## config.mk

```make
export PLATFORM = asap7
export DESIGN_NAME = beat_timer
export DESIGN_NICKNAME = d
export VERILOG_FILES = /design/src/rtl/beat_timer_pkg.sv /design/src/rtl/beat_timer_ch.sv /design/src/rtl/beat_timer.sv
export SDC_FILE = /design/constraint.sdc
export NUM_CORES = 1
export LEC_CHECK = 0
export BUFFER_PORTS_ARGS = -buffer_cell BUFx2_ASAP7_75t_R
export CELL_PAD_IN_SITES_DETAIL_PLACEMENT = 1
export CELL_PAD_IN_SITES_GLOBAL_PLACEMENT = 1
export CORE_MARGIN = 1
export CORE_UTILIZATION = 49
export CORNER = WC
export DETAILED_ROUTE_END_ITERATION = 16
export GPL_TIMING_DRIVEN = 0
export PLACE_DENSITY = 0.94
export SYNTH_ARGS = -nofsm -noshare
export SYNTH_HDL_FRONTEND = slang
export SYNTH_SLANG_ARGS = --single-unit
```

## constraint.sdc

```tcl
# times in ps, capacitances in fF
create_clock -name clk -period 860 [get_ports clk]
set_input_delay 129 -clock clk [delete_from_list [all_inputs] [get_ports clk]]
set_output_delay 129 -clock clk [all_outputs]
set_load 1 [all_outputs]
```

## src/rtl/beat_timer_pkg.sv

```systemverilog
// Shared types and default widths for the beat_timer channel array.
package beat_timer_pkg;

  // Per-channel run state.
  typedef enum logic {
    IDLE = 1'b0,
    RUN  = 1'b1
  } ch_state_e;

  // Default widths: 26 bits covers one second at a 50 MHz clock.
  localparam int DEF_CNT_W  = 26;
  localparam int DEF_BEAT_W = 8;

  // A zero period would never expire; it behaves as a one-cycle period.
  function automatic logic [DEF_CNT_W-1:0] dummy_unused_guard(input logic [DEF_CNT_W-1:0] p);
    return (p == '0) ? DEF_CNT_W'(1) : p;
  endfunction

endpackage

```

## src/rtl/beat_timer_ch.sv

```systemverilog
// One timer channel: IDLE/RUN FSM, cycle counter, and expiry (beat) counter.
module beat_timer_ch
  import beat_timer_pkg::*;
#(
  parameter int CNT_W  = DEF_CNT_W,
  parameter int BEAT_W = DEF_BEAT_W
) (
  input  logic              clk,
  input  logic              rst,
  input  logic              en,
  input  logic              start,
  input  logic              stop,
  input  logic              periodic,
  input  logic [CNT_W-1:0]  period,
  output logic              done,
  output logic              busy,
  output logic [BEAT_W-1:0] beats
);

  ch_state_e        state;
  logic [CNT_W-1:0] cnt;
  logic [CNT_W-1:0] per_q;
  logic             mode_q;
  logic [CNT_W-1:0] last;

  // Terminal count; per_q is never 0 while running, so this cannot underflow.
  assign last = per_q - CNT_W'(1);

  // Channel FSM: stop beats start, start beats expiry, en gates all counting.
  always_ff @(posedge clk or negedge rst) begin
    if (!rst) begin
      state  <= IDLE;
      cnt    <= '0;
      per_q  <= '0;
      mode_q <= 1'b0;
      done   <= 1'b0;
      busy   <= 1'b0;
      beats  <= '0;
    end else begin
      done <= 1'b0;
      if (stop) begin
        state <= IDLE;
        busy  <= 1'b0;
        cnt   <= '0;
      end else if (start) begin
        per_q  <= (period == '0) ? CNT_W'(1) : period;
        mode_q <= periodic;
        cnt    <= '0;
        beats  <= '0;
        state  <= RUN;
        busy   <= 1'b1;
      end else if (state == RUN && en) begin
        if (cnt == last) begin
          done  <= 1'b1;
          beats <= beats + BEAT_W'(1);
          cnt   <= '0;
          if (!mode_q) begin
            state <= IDLE;
            busy  <= 1'b0;
          end
        end else begin
          cnt <= cnt + CNT_W'(1);
        end
      end
    end
  end

endmodule

```

## src/rtl/beat_timer.sv

```systemverilog
// Array of NUM_CH independent period timers with per-channel beat counters.
module beat_timer
  import beat_timer_pkg::*;
#(
  parameter int NUM_CH = 4,
  parameter int CNT_W  = DEF_CNT_W,
  parameter int BEAT_W = DEF_BEAT_W
) (
  input  logic                     clk,
  input  logic                     rst,
  input  logic                     en,
  input  logic [NUM_CH-1:0]        start,
  input  logic [NUM_CH-1:0]        stop,
  input  logic [NUM_CH-1:0]        periodic,
  input  logic [NUM_CH*CNT_W-1:0]  period,
  output logic [NUM_CH-1:0]        done,
  output logic [NUM_CH-1:0]        busy,
  output logic [NUM_CH*BEAT_W-1:0] beats
);

  // Channels share only clock, reset and the global enable.
  for (genvar i = 0; i < NUM_CH; i++) begin : g_ch
    beat_timer_ch #(
      .CNT_W (CNT_W),
      .BEAT_W(BEAT_W)
    ) u_ch (
      .clk     (clk),
      .rst     (rst),
      .en      (en),
      .start   (start[i]),
      .stop    (stop[i]),
      .periodic(periodic[i]),
      .period  (period[i*CNT_W +: CNT_W]),
      .done    (done[i]),
      .busy    (busy[i]),
      .beats   (beats[i*BEAT_W +: BEAT_W])
    );
  end

endmodule

```

==> qor.txt, run 1 <==
crit start category: register
vias per cell: 7.760
CP Data Required Time: 973 ps
core box area: 491.4 um2
via count: 17957
Hold Slack: 9.931 ps
syn_area_per_cell: 0.1418 um2
Primary FF master, synth: DFFASRHQNx1
ys async rst share: 100.0%
share of cells above drive strength 1: 30.51%
simple-gate share of the synthesized area: 30.32%
area of the mapped netlist: 242.6 um2
first-pass GRT wire length: 9001 um
diodes inserted: 0
H-tree levels: 1
post-CTS setup buffers: 0
sequential area share after synthesis: 39.38%
FF+latch count, synth: 252
vias in the first global route: 17298
adder-cell area share of the yosys netlist: 0.05410%
Worst Hold Class: in -> async
Crit Path Category: reg -> reg
die width: 24.25 um
clk sinks: 252
Max Clk Rate: 1234 MHz
Mapped Cells: 1711
Yosys cell types: 43
RePlAce Congestion: 0.5931
Leakage: 2761 nW
top cell type's share of synthesized area: 39.38%
final slew viol count: 0
Root Driver: BUFx8
top cells by area, synth: DFFASRHQNx1, XNOR2x2, XOR2x2, AND3x1, AO21x1
CTS tree: done
largest net degree at the start of global routing: 74
Worst Setup End Kind: register
PostCTS Resize Cnt: 0
Net Sw Power: 0.2101 mW
setup_tns: 0 ps
WL/cell: 2.443 um
Detailed Routing Iterations Pass 1: 4
synth warn: 1
fin crit period: 810.7 ps
Logic pwr share: 27.6%
max cap viols: 0
register share of total power: 37.2%
Final Hold Viols: 0
CTS Buf Count: 17
final wirelength: 5652 um
Initial Utilization: 49.36%
Sw Share: 33.74%
Slew Limit Headroom: 57.47%
PwrDens: 2237 nW/um2
# DRC: 0
Pint: 0.4099 mW
initial drt markers: 375
Final Setup Violations: 0
Post-CTS Hold Fix Bufs: 0
insertion delay to the later sink of the worst-skew pair: 124 ps
Setup Skew: 13.14 ps
pre-CTS WS: 21.65 ps
DP Wirelength: 4432 um
placement row count: 82
I/O Buffers: 156
clock share of power: 35.2%
unrepaired setup endpoints after global routing: no
setup ws final: 49.32 ps
IO Count: 159
Final #Nets: 2260
crit path max fanout: 10
Post-DRT Antenna Nets: 0
period utilization: 94.27%
worst-margin pin slew: 136.1 ps
Worst-path clk slew: 22 ps
cell taking the most area after synthesis: DFFASRHQNx1
crit path DAT: 924 ps
most frequent cells in the layout: DFFASRHQNx1, TIEHIx1, BUFx2
largest family of logic cells by synthesized area: simple AND/OR/NAND/NOR gates
Die H: 24.25 um
area grow syn2layout: 14.79%
grt ovf: 0
Worst VDD drop: 1.261 mV
Die Footprint: 588.0 um2
status: finished, final reports clean
post-synthesis xor/xnor area fraction: 12.44%
CTS Buffer Depth: 3
Total GRT Usage: 11.54%
compound-gate portion of the synthesized area: 12.73%
## critical path, stage by stage (launching register included)
cell	delay (ps)
DFFASRHQNx1	121
AND4x1	91
AND5x1	102
AND3x1	60
AND3x1	43
XNOR2x2	54
OR5x1	80
BUFx2	51
OR2x2	56
AND2x2	46
BUFx2	51
AND2x2	42
## flip-flops by register name, summed over array words and instances (netlist names)
name and count:
g_ch.u_ch.busy 4, g_ch.u_ch.per_q 104, g_ch.u_ch.cnt 104, g_ch.u_ch.done 4
g_ch.u_ch.mode_q 4, g_ch.u_ch.beats 32
## power groups by stage
stage / combinational, mW / clock, mW / sequential (mW)
finish: 0.172 / 0.219 / 0.231
global route: 0.180 / 0.230 / 0.233
CTS: 0.171 / 0.221 / 0.231
detailed placement: 0.170 / 0 / 0.235
global placement: 0.164 / 0 / 0.235
floorplan: 0.136 / 0 / 0.229
## cells in the mapped netlist, types with 36 or more instances
cell	n
AND2x2	83
AND3x1	142
AND4x1	71
AO21x1	137
BUFx2	80
DFFASRHQNx1	252
INVx1	113
NAND2x1	87
NOR2x1	118
OA21x2	36
OAI21x1	47
OR2x2	39
OR3x1	87
OR4x1	54
XNOR2x2	102
XOR2x2	85
## metal layers
layer  global-route usage [%]  routed length [um]
M2                      27.10                2050
M3                      25.06                2959
M4                      2.357                 544
M5                      1.482                  97
M6                          0                   0
M7                          0                   0
## cell type report
cell class / instances / area [um2]
fill: 3383 / 213.0
multi-input combinational: 1251 / 134.7
sequential: 252 / 95.53
timing repair buffer: 160 / 13.22
tie: 252 / 11.02
buffer: 93 / 7.232
clock buffer: 22 / 5.978
inverter: 114 / 5.030
tap: 164 / 4.782
clock inverter: 6 / 0.9040
## final timing paths
path                                       start                     end  slack (ps)  cells past startpoint
max                        g_ch[3].u_ch.per_q[7]    g_ch[3].u_ch.cnt[25]          49                     11
min                                          rst  g_ch[3].u_ch.per_q[15]          10                      1
max reg2reg                g_ch[3].u_ch.per_q[7]    g_ch[3].u_ch.cnt[25]          49                     11
min reg2reg                g_ch[2].u_ch.per_q[0]   g_ch[2].u_ch.per_q[0]         101                      1
max in group asynchronous                    rst    g_ch[1].u_ch.cnt[18]         579                      4
min in group clk                     periodic[1]     g_ch[1].u_ch.mode_q          37                      2
## metrics by stage
stage	area, um2	utilization [%]	instances	total power, mW
floorplan	253.5	-	1962	0.3646
global placement	269.7	54.88	2282	0.3986
detailed placement	271.5	55.26	2286	0.4049
CTS	278.4	56.66	2314	0.6234
global route	278.4	56.66	2314	0.6433
finish	278.4	56.66	2314	0.6228
## cells by family after synthesis
logic type / count (synthesis)
AND/OR/NAND/NOR: 774
AO/OA/AOI/OAI: 288
flip-flops: 252
buffers and inverters: 207
XOR/XNOR: 188
adder cells (fa/ha/maj): 1
other: 1
(Power assumes the default switching activity.)
==> run 2: changes to the inputs <==
--- a/config.mk
+++ b/config.mk
@@ -5,15 +5,16 @@
 export SDC_FILE = /design/constraint.sdc
 export NUM_CORES = 1
 export LEC_CHECK = 0
+export ABC_AREA = 1
 export BUFFER_PORTS_ARGS = -buffer_cell BUFx2_ASAP7_75t_R
 export CELL_PAD_IN_SITES_DETAIL_PLACEMENT = 1
 export CELL_PAD_IN_SITES_GLOBAL_PLACEMENT = 1
 export CORE_MARGIN = 1
-export CORE_UTILIZATION = 49
+export CORE_UTILIZATION = 50
 export CORNER = WC
 export DETAILED_ROUTE_END_ITERATION = 16
 export GPL_TIMING_DRIVEN = 0
-export PLACE_DENSITY = 0.94
+export PLACE_DENSITY = 0.95
 export SYNTH_ARGS = -nofsm -noshare
 export SYNTH_HDL_FRONTEND = slang
 export SYNTH_SLANG_ARGS = --single-unit
==> run 2 against run 1 <==
  * Clock skew shrank 0.88 ps
  * Combinational power up 25%
  * Design area grew 20%
  * Area after synthesis rose by 22%
  * Critical endpoint is now g_ch[0].u_ch.cnt[12]
==> qor.txt, run 2 <==
status: finished, final reports clean
fin crit period: 745.8 ps
unrepaired setup endpoints after global routing: no
top cells by area, synth: DFFASRHQNx1, NOR2x1, NAND2x1, XOR2x2, INVx1
most frequent cells in the layout: NOR2x1, NAND2x1, INVx1
Yosys cell types: 40
post-CTS setup buffers: 0
Worst-path clk slew: 22 ps
CTS tree: done
setup ws final: 114.2 ps
M2 Wirelength: 2343 um
Detailed Routing Iterations Pass 1: 4
top cell type's share of synthesized area: 32.21%
Total GRT Usage: 11.46%
CTS Buffer Depth: 3
area of the mapped netlist: 296.6 um2
Worst VDD drop: 1.062 mV
final slew viol count: 0
Root Driver: BUFx8
Total Power: 0.6771 mW
Initial Utilization: 50.79%
Post-synth top cells: NOR2x1, NAND2x1, INVx1, DFFASRHQNx1, AO21x1
CP Data Required Time: 952 ps
pre-CTS WS: 125.3 ps
Max Clk Rate: 1341 MHz
ys async rst share: 100.0%
die width: 26.36 um
max cap viols: 0
CTS Buf Count: 18
FF+latch count, synth: 252
Leakage: 3175 nW
initial drt markers: 221
Final #Nets: 2833
vias per cell: 7.046
Die Footprint: 694.6 um2
insertion delay to the later sink of the worst-skew pair: 128 ps
worst-margin pin slew: 162.9 ps
crit path max fanout: 10
grt ovf: 0
routed wl M4: 503 um
Worst Setup End Kind: register
sequential area share after synthesis: 32.21%
DR WL M3: 3647 um
IO Count: 159
synth warn: 1
Primary FF master, synth: DFFASRHQNx1
DP Wirelength: 5377 um
Crit Path Category: reg -> reg
count leader, synth: NOR2x1
H-tree levels: 1
largest net degree at the start of global routing: 71
placement row count: 89
syn_area_per_cell: 0.1299 um2
period utilization: 86.72%
vias in the first global route: 20374
Die H: 26.36 um
share of cells above drive strength 1: 22.61%
# DRC: 0
biggest regs: g_ch.u_ch.cnt: 104 flops, g_ch.u_ch.per_q: 104 flops, g_ch.u_ch.beats: 32 flops
diodes inserted: 0
first-pass GRT wire length: 10550 um
core box area: 583.9 um2
cell taking the most area after synthesis: DFFASRHQNx1
WL/cell: 2.307 um
PwrDens: 2031 nW/um2
crit start category: register
Setup Skew: 12.26 ps
I/O Buffers: 154
crit path DAT: 837 ps
Slew Limit Headroom: 49.09%
most common cell after layout, fill and taps aside: NOR2x1
clk sinks: 252
final wirelength: 6697 um
Post-DRT Antenna Nets: 0
Final Setup Violations: 0
area grow syn2layout: 12.39%
Final Hold Viols: 0
RePlAce Congestion: 0.5842
Hold Slack: 25.31 ps
via count: 20454
Final Core Density: 57.09%
Worst Hold Class: in -> async
Mapped Cells: 2284
-- run 2: what timing repair did --
item | in CTS | in global routing
resized for setup | 0 | 0
endpoints found under the hold margin | 12 | 0
hold buffers | 1 | 0
-- run 2: routing by layer --
layer  share of wire, %  up-vias  track usage, %
M6                    0        0               0
M3                   54      903           26.35
M7                    0        -               0
M5                  3.0        0           2.073
M2                   35    11564           24.65
M1                    -     7831               -
M4                  7.5      156           2.115
-- run 2: cell type report --
cell class | instances | area, um2
multi-input combinational | 1639 | 180.3
inverter | 321 | 14.14
tap | 178 | 5.190
sequential | 252 | 95.53
fill | 4231 | 250.6
timing repair buffer | 159 | 13.15
clock inverter | 8 | 1.050
clock buffer | 23 | 6.386
tie | 252 | 11.02
buffer | 71 | 6.619
-- run 2: power breakdown --
group	switching [mW]	total, mW	internal (mW)
registers	0.0232	0.229	0.205
logic	0.123	0.215	0.0888
clock network	0.107	0.234	0.127
total	0.253	0.677	0.421
-- run 2: final timing paths --
kind,slack [ps],from,to,cells after the start
max,114,g_ch[0].u_ch.per_q[2],g_ch[0].u_ch.cnt[12],15
min,25,rst,g_ch[3].u_ch.per_q[2],2
max reg2reg,114,g_ch[0].u_ch.per_q[2],g_ch[0].u_ch.cnt[12],15
min reg2reg,96,g_ch[2].u_ch.cnt[8],g_ch[2].u_ch.cnt[8],1
max in group asynchronous,624,rst,g_ch[1].u_ch.per_q[19],4
min in group clk,33,period[33],g_ch[1].u_ch.per_q[7],2
-- run 2: worst max-delay path, cell delays in order, from the launching register on --
cell and delay (ps):
DFFASRHQNx1 131, NAND3x2 72, INVx4 37, NAND2x2 49, INVx3 34, NAND2x2 34
NOR2x1 33, XOR2x2 58, NOR2x1 19, NAND2x1 26, NOR2x2 24, NAND2x2 31
NOR2x2 27, NOR2x2 46, BUFx12f 46, AND3x4 37
-- run 2: kinds of logic after synthesis --
logic type / synth area share, %
and+or+nand+nor: 40.24
buffers and inverters: 7.000
AOI/OAI and AO/OA: 12.68
DFF: 32.21
xor gates and xnor gates: 7.850
other: 0.01475
-- run 2: metrics by stage --
| step | cells | cell area [um2] | TNS (ps) |
|---|---|---|---|
| 2_1_floorplan | 2535 | 307.6 | 0 |
| 3_3_place_gp | 2867 | 324.0 | -17968 |
| 3_5_place_dp | 2871 | 325.8 | 0 |
| 4_1_cts | 2903 | 333.4 | 0 |
| 5_1_grt | 2903 | 333.4 | 0 |
| 6_report | 2903 | 333.4 | 0 |
==> run 3: changes to the inputs <==
--- a/config.mk
+++ b/config.mk
@@ -10,8 +10,9 @@
 export CELL_PAD_IN_SITES_DETAIL_PLACEMENT = 1
 export CELL_PAD_IN_SITES_GLOBAL_PLACEMENT = 1
 export CORE_MARGIN = 1
-export CORE_UTILIZATION = 50
+export CORE_UTILIZATION = 53
 export CORNER = WC
+export CTS_BUF_LIST = BUFx16f_ASAP7_75t_R
 export DETAILED_ROUTE_END_ITERATION = 16
 export GPL_TIMING_DRIVEN = 0
 export PLACE_DENSITY = 0.95
==> constraint.sdc (replaced) <==
# times in ps, capacitances in fF
create_clock -name clk -period 875 [get_ports clk]
set_input_delay 131.25 -clock clk [delete_from_list [all_inputs] [get_ports clk]]
set_output_delay 131.25 -clock clk [all_outputs]
set_load 1 [all_outputs]
==> run 3 against run 2 <==
  * Fmax is 0.25% lower
  * Clock-buffer cell count is 6 lower
  * Sequential power is 2% lower
  * Critical path type unchanged
  * Die area is 5.2% lower
  * Cell count is 0.28% lower
==> qor.txt, run 3 (synthesized netlist as in run 2, its figures left out) <==
crit path DAT: 809 ps
Die Footprint: 658.2 um2
unrepaired setup endpoints after global routing: no
Worst Setup End Kind: register
Total GRT Usage: 11.75%
vias per cell: 7.042
Hold Slack: 25.56 ps
Worst-path clk slew: 21 ps
Detailed Routing Iterations Pass 1: 4
Final Setup Violations: 0
worst-margin pin slew: 168.4 ps
fin crit period: 747.6 ps
biggest regs: g_ch.u_ch.cnt: 104 flops, g_ch.u_ch.per_q: 104 flops, g_ch.u_ch.beats: 32 flops
Total Power: 0.6386 mW
Slew Limit Headroom: 47.36%
M2 Wirelength: 2265 um
Initial Utilization: 53.51%
die width: 25.66 um
clk sinks: 252
I/O Buffers: 154
first-pass GRT wire length: 10360 um
DP Wirelength: 5340 um
Final Core Density: 59.86%
Root Driver: BUFx16f
Top Layer Used: M5
initial drt markers: 400
core box area: 554.3 um2
RePlAce Congestion: 0.5791
slowest CP cell: DFFASRHQNx1
Final #Nets: 2831
status: finished, final reports clean
area grow syn2layout: 11.88%
share of cells above drive strength 1: 22.42%
Worst VDD drop: 1.357 mV
Reg2Reg Setup Slack: 127 ps
CTS tree: done
Post-CTS Hold Fix Bufs: 0
setup ws final: 127.4 ps
grt ovf: 0
# DRC: 0
PwrDens: 1924 nW/um2
IO Count: 159
via count: 20386
placement row count: 87
max cap viols: 0
DP Cell Count: 2867
Placed Area: 325.7 um2
vias in the first global route: 20633
routed wl M4: 420 um
Max Clk Rate: 1338 MHz
Post-DRT Antenna Nets: 0
diodes inserted: 0
H-tree levels: 1
Worst Hold Class: in -> async
crit path max fanout: 10
pre-CTS WS: 141.6 ps
post-CTS setup buffers: 0
PostCTS Resize Cnt: 0
design area: 331.8 um2
Setup Skew: 9.100 ps
Leakage: 3150 nW
fin cells: 2895
crit start category: register
Die H: 25.66 um
CP cell instances: NAND3x2 -> INVx4 -> NAND2x2 -> INVx3 -> NAND2x2 -> NOR2x1 -> XOR2x2 -> NOR2x1 -> NAND2x1 -> NOR2x2 -> NAND2x2 -> NOR2x2 -> NOR2x2 -> BUFx12f -> AND3x4
Critical Path Max Stage Delay: 128 ps
final slew viol count: 0
Crit Path Category: reg -> reg
CP Data Required Time: 936 ps
largest net degree at the start of global routing: 66
DR WL M3: 3621 um
insertion delay to the later sink of the worst-skew pair: 98 ps
most common cell after layout, fill and taps aside: NOR2x1
period utilization: 85.44%
CTS Buffer Depth: 3
most frequent cells in the layout: NOR2x1, NAND2x1, INVx1
final wirelength: 6482 um
WL/cell: 2.239 um
CTS Buf Count: 17
fill count: 4164
setup_tns: 0 ps
Final Hold Viols: 0
[run 3: changes by cell type in the layout (fill, tap and decap cells not counted)]
cell,previous run,this run
INVx1,317,319
CKINVDCx14,1,0
INVx6,2,0
INVx3,3,2
INVx4,4,2
BUFx2,204,203
INVx2,2,9
BUFx16f,16,17
BUFx8,7,1
BUFx10,1,0
[run 3: path summary, 6_finish.rpt]
check,startpoint,to,depth (start not counted)
worst max-delay path,g_ch[0].u_ch.per_q[2],g_ch[0].u_ch.cnt[15],15
worst min-delay path,rst,g_ch[3].u_ch.per_q[0],1
worst max register to register,g_ch[0].u_ch.per_q[2],g_ch[0].u_ch.cnt[15],15
worst min register to register,g_ch[2].u_ch.cnt[8],g_ch[2].u_ch.cnt[8],1
max in group asynchronous,rst,g_ch[1].u_ch.per_q[20],4
min in group clk,period[44],g_ch[1].u_ch.per_q[18],2
[run 3: where the power goes]
group | leakage, nW | total [mW] | internal [mW] | switching [mW]
combinational | 2500 | 0.210 | 0.0872 | 0.120
sequential | 526 | 0.224 | 0.202 | 0.0223
clock | 128 | 0.204 | 0.107 | 0.0969
[run 3: area by class of cell]
class                           count  area (um2)  area share, %
Buffer                             71       6.619          1.995
Clock buffer                       17       5.453          1.643
Clock inverter                     11      0.6561         0.1977
Inverter                          321       14.14          4.262
Multi-Input combinational cell   1639       180.3          54.32
Sequential cell                   252       95.53          28.79
Tap cell                          174       5.074          1.529
Tie cell                          252       11.02          3.322
Timing Repair Buffer              158       13.08          3.941
[run 3: worst max-delay path: cells and delay by family (launching register included)]
kind | cells | cell delay [ps]
XOR/XNOR | 1 | 58
flip-flops | 1 | 128
buffers and inverters | 3 | 118
AND/OR/NAND/NOR | 11 | 399
[run 3: routing by layer]
layer  track usage [%]  up-vias
M1                   -     7824
M2               25.28    11534
M3               27.61      862
M4               1.563      166
M5               1.923        0
M6                   0        0
M7                   0        -
